[src/rtl/board_ctrl_pkg.sv]
// Shared constants and state encoding for the 8x8 paint board controller.
package board_ctrl_pkg;

    localparam int BOARD_W   = 8;
    localparam int BOARD_H   = 8;
    localparam int CELL_BITS = 12;
    localparam int CELLS     = BOARD_W * BOARD_H;

    localparam logic [CELL_BITS-1:0] COLOR_BLACK = 12'h000;

    typedef enum logic {
        IDLE  = 1'b0,
        CLEAR = 1'b1
    } state_t;

endpackage

[src/rtl/board_ctrl_btn_edge.sv]
// One-bit button register with a single-cycle rising-edge pulse.
module btn_edge (
    input  logic clk,
    input  logic rst,
    input  logic btn,
    output logic pulse
);

    logic btn_q;

    always_ff @(posedge clk) begin
        if (rst) begin
            btn_q <= 1'b0;
        end else begin
            btn_q <= btn;
        end
    end

    assign pulse = btn & ~btn_q;

endmodule

[src/rtl/board_ctrl.sv]
// 8x8 paint board: cursor movement, painting, board clear and blinking cursor.
module board_ctrl
    import board_ctrl_pkg::*;
#(
    parameter int BLINK_CYCLES = 25_000_000
) (
    input  logic                       clk,
    input  logic                       rst,
    input  logic                       btn_up,
    input  logic                       btn_down,
    input  logic                       btn_left,
    input  logic                       btn_right,
    input  logic                       btn_paint,
    input  logic                       btn_clear,
    input  logic [CELL_BITS-1:0]       sw_color,
    output logic [CELLS*CELL_BITS-1:0] board_data,
    output logic [2:0]                 cursor_row,
    output logic [2:0]                 cursor_col,
    output logic                       busy
);

    localparam int CW = (BLINK_CYCLES > 2) ? $clog2(BLINK_CYCLES) : 1;

    logic ev_up, ev_down, ev_left, ev_right, ev_paint, ev_clear;

    btn_edge u_up    (.clk(clk), .rst(rst), .btn(btn_up),    .pulse(ev_up));
    btn_edge u_down  (.clk(clk), .rst(rst), .btn(btn_down),  .pulse(ev_down));
    btn_edge u_left  (.clk(clk), .rst(rst), .btn(btn_left),  .pulse(ev_left));
    btn_edge u_right (.clk(clk), .rst(rst), .btn(btn_right), .pulse(ev_right));
    btn_edge u_paint (.clk(clk), .rst(rst), .btn(btn_paint), .pulse(ev_paint));
    btn_edge u_clear (.clk(clk), .rst(rst), .btn(btn_clear), .pulse(ev_clear));

    state_t               state, state_next;
    logic [CELL_BITS-1:0] cells [CELLS];
    logic [5:0]           clr_idx;
    logic [5:0]           cur_idx;
    logic [2:0]           row_next, col_next;
    logic [CW-1:0]        blink_cnt;
    logic                 blink_ph;

    assign cur_idx = {cursor_row, cursor_col};
    assign busy    = (state == CLEAR);

    always_ff @(posedge clk) begin
        if (rst) begin
            state <= IDLE;
        end else begin
            state <= state_next;
        end
    end

    always_comb begin
        state_next = state;
        unique case (state)
            IDLE:  if (ev_clear) state_next = CLEAR;
            CLEAR: if (clr_idx == 6'(CELLS - 1)) state_next = IDLE;
            default: state_next = IDLE;
        endcase
    end

    // Opposing presses in one cycle cancel; each axis moves independently.
    always_comb begin
        row_next = cursor_row;
        col_next = cursor_col;
        unique case ({ev_up, ev_down})
            2'b10:   row_next = cursor_row - 3'd1;
            2'b01:   row_next = cursor_row + 3'd1;
            default: row_next = cursor_row;
        endcase
        unique case ({ev_left, ev_right})
            2'b10:   col_next = cursor_col - 3'd1;
            2'b01:   col_next = cursor_col + 3'd1;
            default: col_next = cursor_col;
        endcase
    end

    always_ff @(posedge clk) begin
        if (rst) begin
            for (int i = 0; i < CELLS; i++) cells[i] <= COLOR_BLACK;
            cursor_row <= 3'd0;
            cursor_col <= 3'd0;
            clr_idx    <= 6'd0;
        end else if (state == CLEAR) begin
            cells[clr_idx] <= COLOR_BLACK;
            clr_idx        <= clr_idx + 6'd1;
        end else if (ev_clear) begin
            clr_idx <= 6'd0;
        end else if (ev_paint) begin
            cells[cur_idx] <= sw_color;
        end else begin
            cursor_row <= row_next;
            cursor_col <= col_next;
        end
    end

    always_ff @(posedge clk) begin
        if (rst) begin
            blink_cnt <= '0;
            blink_ph  <= 1'b0;
        end else if (blink_cnt == CW'(BLINK_CYCLES - 1)) begin
            blink_cnt <= '0;
            blink_ph  <= ~blink_ph;
        end else begin
            blink_cnt <= blink_cnt + CW'(1);
        end
    end

    // Cursor cell is shown inverted on the lit blink phase, never while clearing.
    always_ff @(posedge clk) begin
        if (rst) begin
            board_data <= '0;
        end else begin
            for (int i = 0; i < CELLS; i++) begin
                if (6'(i) == cur_idx && blink_ph && state == IDLE)
                    board_data[CELL_BITS*i +: CELL_BITS] <= ~cells[i];
                else
                    board_data[CELL_BITS*i +: CELL_BITS] <= cells[i];
            end
        end
    end

endmodule

[config.mk]
export PLATFORM = ihp-sg13g2
export DESIGN_NAME = board_ctrl
export DESIGN_NICKNAME = d
export VERILOG_FILES = /design/src/rtl/board_ctrl_pkg.sv /design/src/rtl/board_ctrl_btn_edge.sv /design/src/rtl/board_ctrl.sv
export SDC_FILE = /design/constraint.sdc
export NUM_CORES = 2
export LEC_CHECK = 0
export BUFFER_PORTS_ARGS = -buffer_cell sg13g2_buf_2
export CAP_MARGIN = 5
export CORE_ASPECT_RATIO = 0.8
export CORE_UTILIZATION = 59
export CTS_BUF_LIST = sg13g2_buf_8
export DETAILED_ROUTE_END_ITERATION = 16
export PLACE_DENSITY = 0.87
export SLEW_MARGIN = 0
export SYNTH_ARGS = -nofsm -noshare
export SYNTH_HDL_FRONTEND = slang
export SYNTH_SLANG_ARGS = --single-unit
[constraint.sdc]
create_clock -name clk -period 1.8 [get_ports clk]
set_input_delay 0.36 -clock clk [delete_from_list [all_inputs] [get_ports clk]]
set_output_delay 0.36 -clock clk [all_outputs]
set_load 0.01 [all_outputs]
==> reports/metrics.yaml <==
outcome:
  status: "finished, violations left"
  violations: "max-fanout violations, negative setup slack"
setup_path:
  worstSetupPathType: "input port to flip-flop"
  crit_start: "btn_paint"
  critPathMaxFanout: 8
  critical_path_required_ps: 2160
  worst-endpoint-arrival_ps: 2190
  cp-end-kind: "flip-flop"
  cp-start-kind: "input port"
  r2r-start: "cursor_col[2]"
die:
  ios: 795
  rows: 109
  floorplan.initialDensity: 0.5966
  die_h_microns: 451.1
  taps: 0
  coreArea_sq_um: 214000
  design.die.area_sq_um: 250400
  die_w_microns: 555.1
global_routing:
  grt_pass1_vias: 51830
  grt_overflow: 0
  antenna_found_initial: 3
  grt_max_degree: 17
  grtUsageTotal: 0.1527
  grt_pass1_wl_mm: 435.3
synth:
  synth_area_per_cell_sq_um: 20.28
  synth_warnings: 1
  ys_types: 37
  synth_cells: 6295
  yosysSeqAreaShare: 0.6067
  synthesis.area_sq_um: 127700
  ys_ff_latch: 1581
sta:
  tightest_slew_ps: 435.5
  fmax_mhz: 545.4
  period_needed_ps: 1833
  rsz0062_at_grt: "yes"
  drv_slew: 0
  fin_skew_ps: 29.17
  finalSetupViolations: 6
  slew_headroom: 0.8263
  hold_viol: 0
  worst_slack_ps: -33.42
  min_period_over_period: 1.019
  drv_fanout: 1
cells_and_area:
  syn2layout_area_growth_pct: 22.21
  drive_gt1_frac: 0.1754
  final_util: 0.7291
  regArea_sq_um: 77450
  finalNonFillerCells: 9198
  multi_input_area_sq_um: 41520
  n_fill_cell: 8518
  nets: 9211
hold_path:
  hold_class: "input port to flip-flop"
  holdCritStartpoint: "sw_color[11]"
routing:
  routedLengthmetal2_mm: 159.1
  routed_wl_mm: 305.9
  drc: 0
  routed-wl-metal4_mm: 18.05
  drtAntennaViolNets: 0
  avgRoutedWirePerCell_microns: 33.25
  wl_metal3_mm: 128.3
  via_per_inst: 5.656
  drtIter0Drc: 4024
  vias: 52020
  first_pass_iters: 5
power:
  p_per_area_nw_per_um2: 441.9
  ir_worst_vdd_mv: 7.189
  p_leak_nw: 4750
clock_tree:
  cts_htree_levels: 5
  cts_tree: "done"
  cts_root_buffer: "buf_8"
  clock_latency_ps: 520
  clk_pin_slew_ps: 30
  cts_buffers: 247
  cts_sinks: 1581
  clk_path_buf_depth: 4
job:
  drv_cap: 0
placement:
  dp_cells: 8878
  portBuffers: 794
  place.gp.congestion: 0.5736
  dp_hpwl_mm: 238.6
==> worst max-delay path, stage by stage <==
cell and delay [ps]:
dlygate4sd3_1 420, buf_2 120, nor2b_2 110, nand4_1 150
buf_2 150, buf_2 160, nor4_2 300, buf_8 150
buf_2 110, nand2_1 90, o21ai_1 80
==> cells in the final DEF, fill, tap and decap left out, types with 12 or more instances in the layout <==
cell type,synthesis,routed
nand4_1,17,17
buf_2,244,935
buf_8,81,428
nand2_1,259,254
nor3_1,20,20
mux2_1,333,333
a21o_1,94,93
nor2_2,63,65
and3_1,21,21
buf_1,197,500
nor2b_1,175,171
buf_4,155,113
and2_1,257,256
a21oi_1,52,52
nor2_1,933,931
or2_1,18,17
a22oi_1,30,30
nor4_1,12,12
nand2b_1,29,29
xor2_1,152,152
tiehi,1,1581
xnor2_1,649,649
o21ai_1,502,502
dfrbpq_1,1581,1579
nand3_1,221,221
inv_1,139,140
buf_16,3,18
==> worst paths after layout <==
kind	to	slack, ps	cells past startpoint
max	cells[2][1]	-30	11
min	cells[5][11]	180	3
max reg2reg	cells[54][5]	40	10
min reg2reg	cells[17][3]	300	2
==> repair_timing <==
action / 4_1_cts / 5_1_grt
pin swaps: 3 / 19
gates resized for setup: 4 / 29
setup buffers: 8 / 50
endpoints found under the hold margin: 6 / 0
hold buffers: 6 / 0
setup endpoints to repair: 87 / 667
==> area by class of cell <==
type,count,area share
inverters,144,0.005082
diodes,1,0.00003489
multi-input cells,3889,0.2661
clock buffers,253,0.03825
tie cells,1581,0.07354
repair buffers,1747,0.1205
flip-flops and latches,1581,0.4964
clock inverters,2,0.00008140
==> registers in the layout, summed over array words and instances, names as in the netlist <==
signal / cells
blink_cnt: 25
blink_ph: 1
board_data: 768
busy: 1
cells: 768
clr_idx: 6
cursor_col: 3
cursor_row: 3
u_clear.btn_q: 1
u_down.btn_q: 1
u_left.btn_q: 1
u_paint.btn_q: 1
u_right.btn_q: 1
u_up.btn_q: 1
==> metrics by stage <==
step                      instance area, sq um  power, W  hold slack (ps)  TNS, ps  setup WS (ps)
after floorplan                         139100   0.04940            276.7        0          271.0
after global placement                  149300   0.05006            288.0    -8832         -103.8
after detailed placement                149300   0.05011            293.5   -20300         -152.1
after CTS                               155500   0.06871            90.32        0         0.5675
after global routing                    156000   0.07026            86.65   -27.40         -15.62
final                                   156000   0.06895            176.1   -105.5         -33.42
==> layer usage <==
metal / track usage / vias to the layer above / part of all wire
Metal3: 0.2312 / 2037 / 0.42
Metal2: 0.3820 / 24390 / 0.52
Metal4: 0.01277 / 36 / 0.059
Metal1: - / 25560 / -
Metal5: 0.0002952 / - / 0.0013
==> cell families (layout without fill, tap and decap cells) <==
kind of cell    Yosys count  after routing  synth area share
simple gates           2059           2059            0.1332
mux                     333            333           0.04733
other cells               1           1582        0.00005685
buf+inv                 824           2146           0.06840
xor+xnor                801            801           0.09107
flops                  1581           1581            0.6067
compound gates          696            696           0.05331
==> where the power goes <==
part / total (W) / internal, W / switching [W]
registers: 0.0476 / 0.0476 / 0.0000436
logic: 0.00217 / 0.000571 / 0.00160
clock network: 0.0192 / 0.0104 / 0.00879
==> synth_stat cells, drive strengths merged <==
| library cell | n | area, sq um |
|---|---|---|
| nand3 | 221 | 2005 |
| xnor2 | 649 | 9420 |
| nor3 | 26 | 279.4 |
| nor2b | 176 | 1600 |
| a221oi | 7 | 101.6 |
| nand2b | 29 | 263.1 |
| a22oi | 30 | 325.5 |
| mux2 | 333 | 6042 |
| nor4 | 23 | 370.1 |
| o21ai | 502 | 4554 |
| or4 | 1 | 14.52 |
| and3 | 21 | 266.7 |
| a21oi | 63 | 631.4 |
| nor2 | 996 | 7457 |
| nand4 | 17 | 185.1 |
| buf | 680 | 7940 |
| a21o | 94 | 1194 |
| dfrbpq | 1581 | 77450 |
| inv | 144 | 792.9 |
| and2 | 257 | 2332 |
| nand2 | 264 | 1934 |
| or2 | 18 | 163.3 |
| nand3b | 7 | 88.91 |
| and4 | 3 | 43.55 |
| tiehi | 1 | 7.258 |
| xor2 | 152 | 2206 |
(Power assumes the default switching activity.)
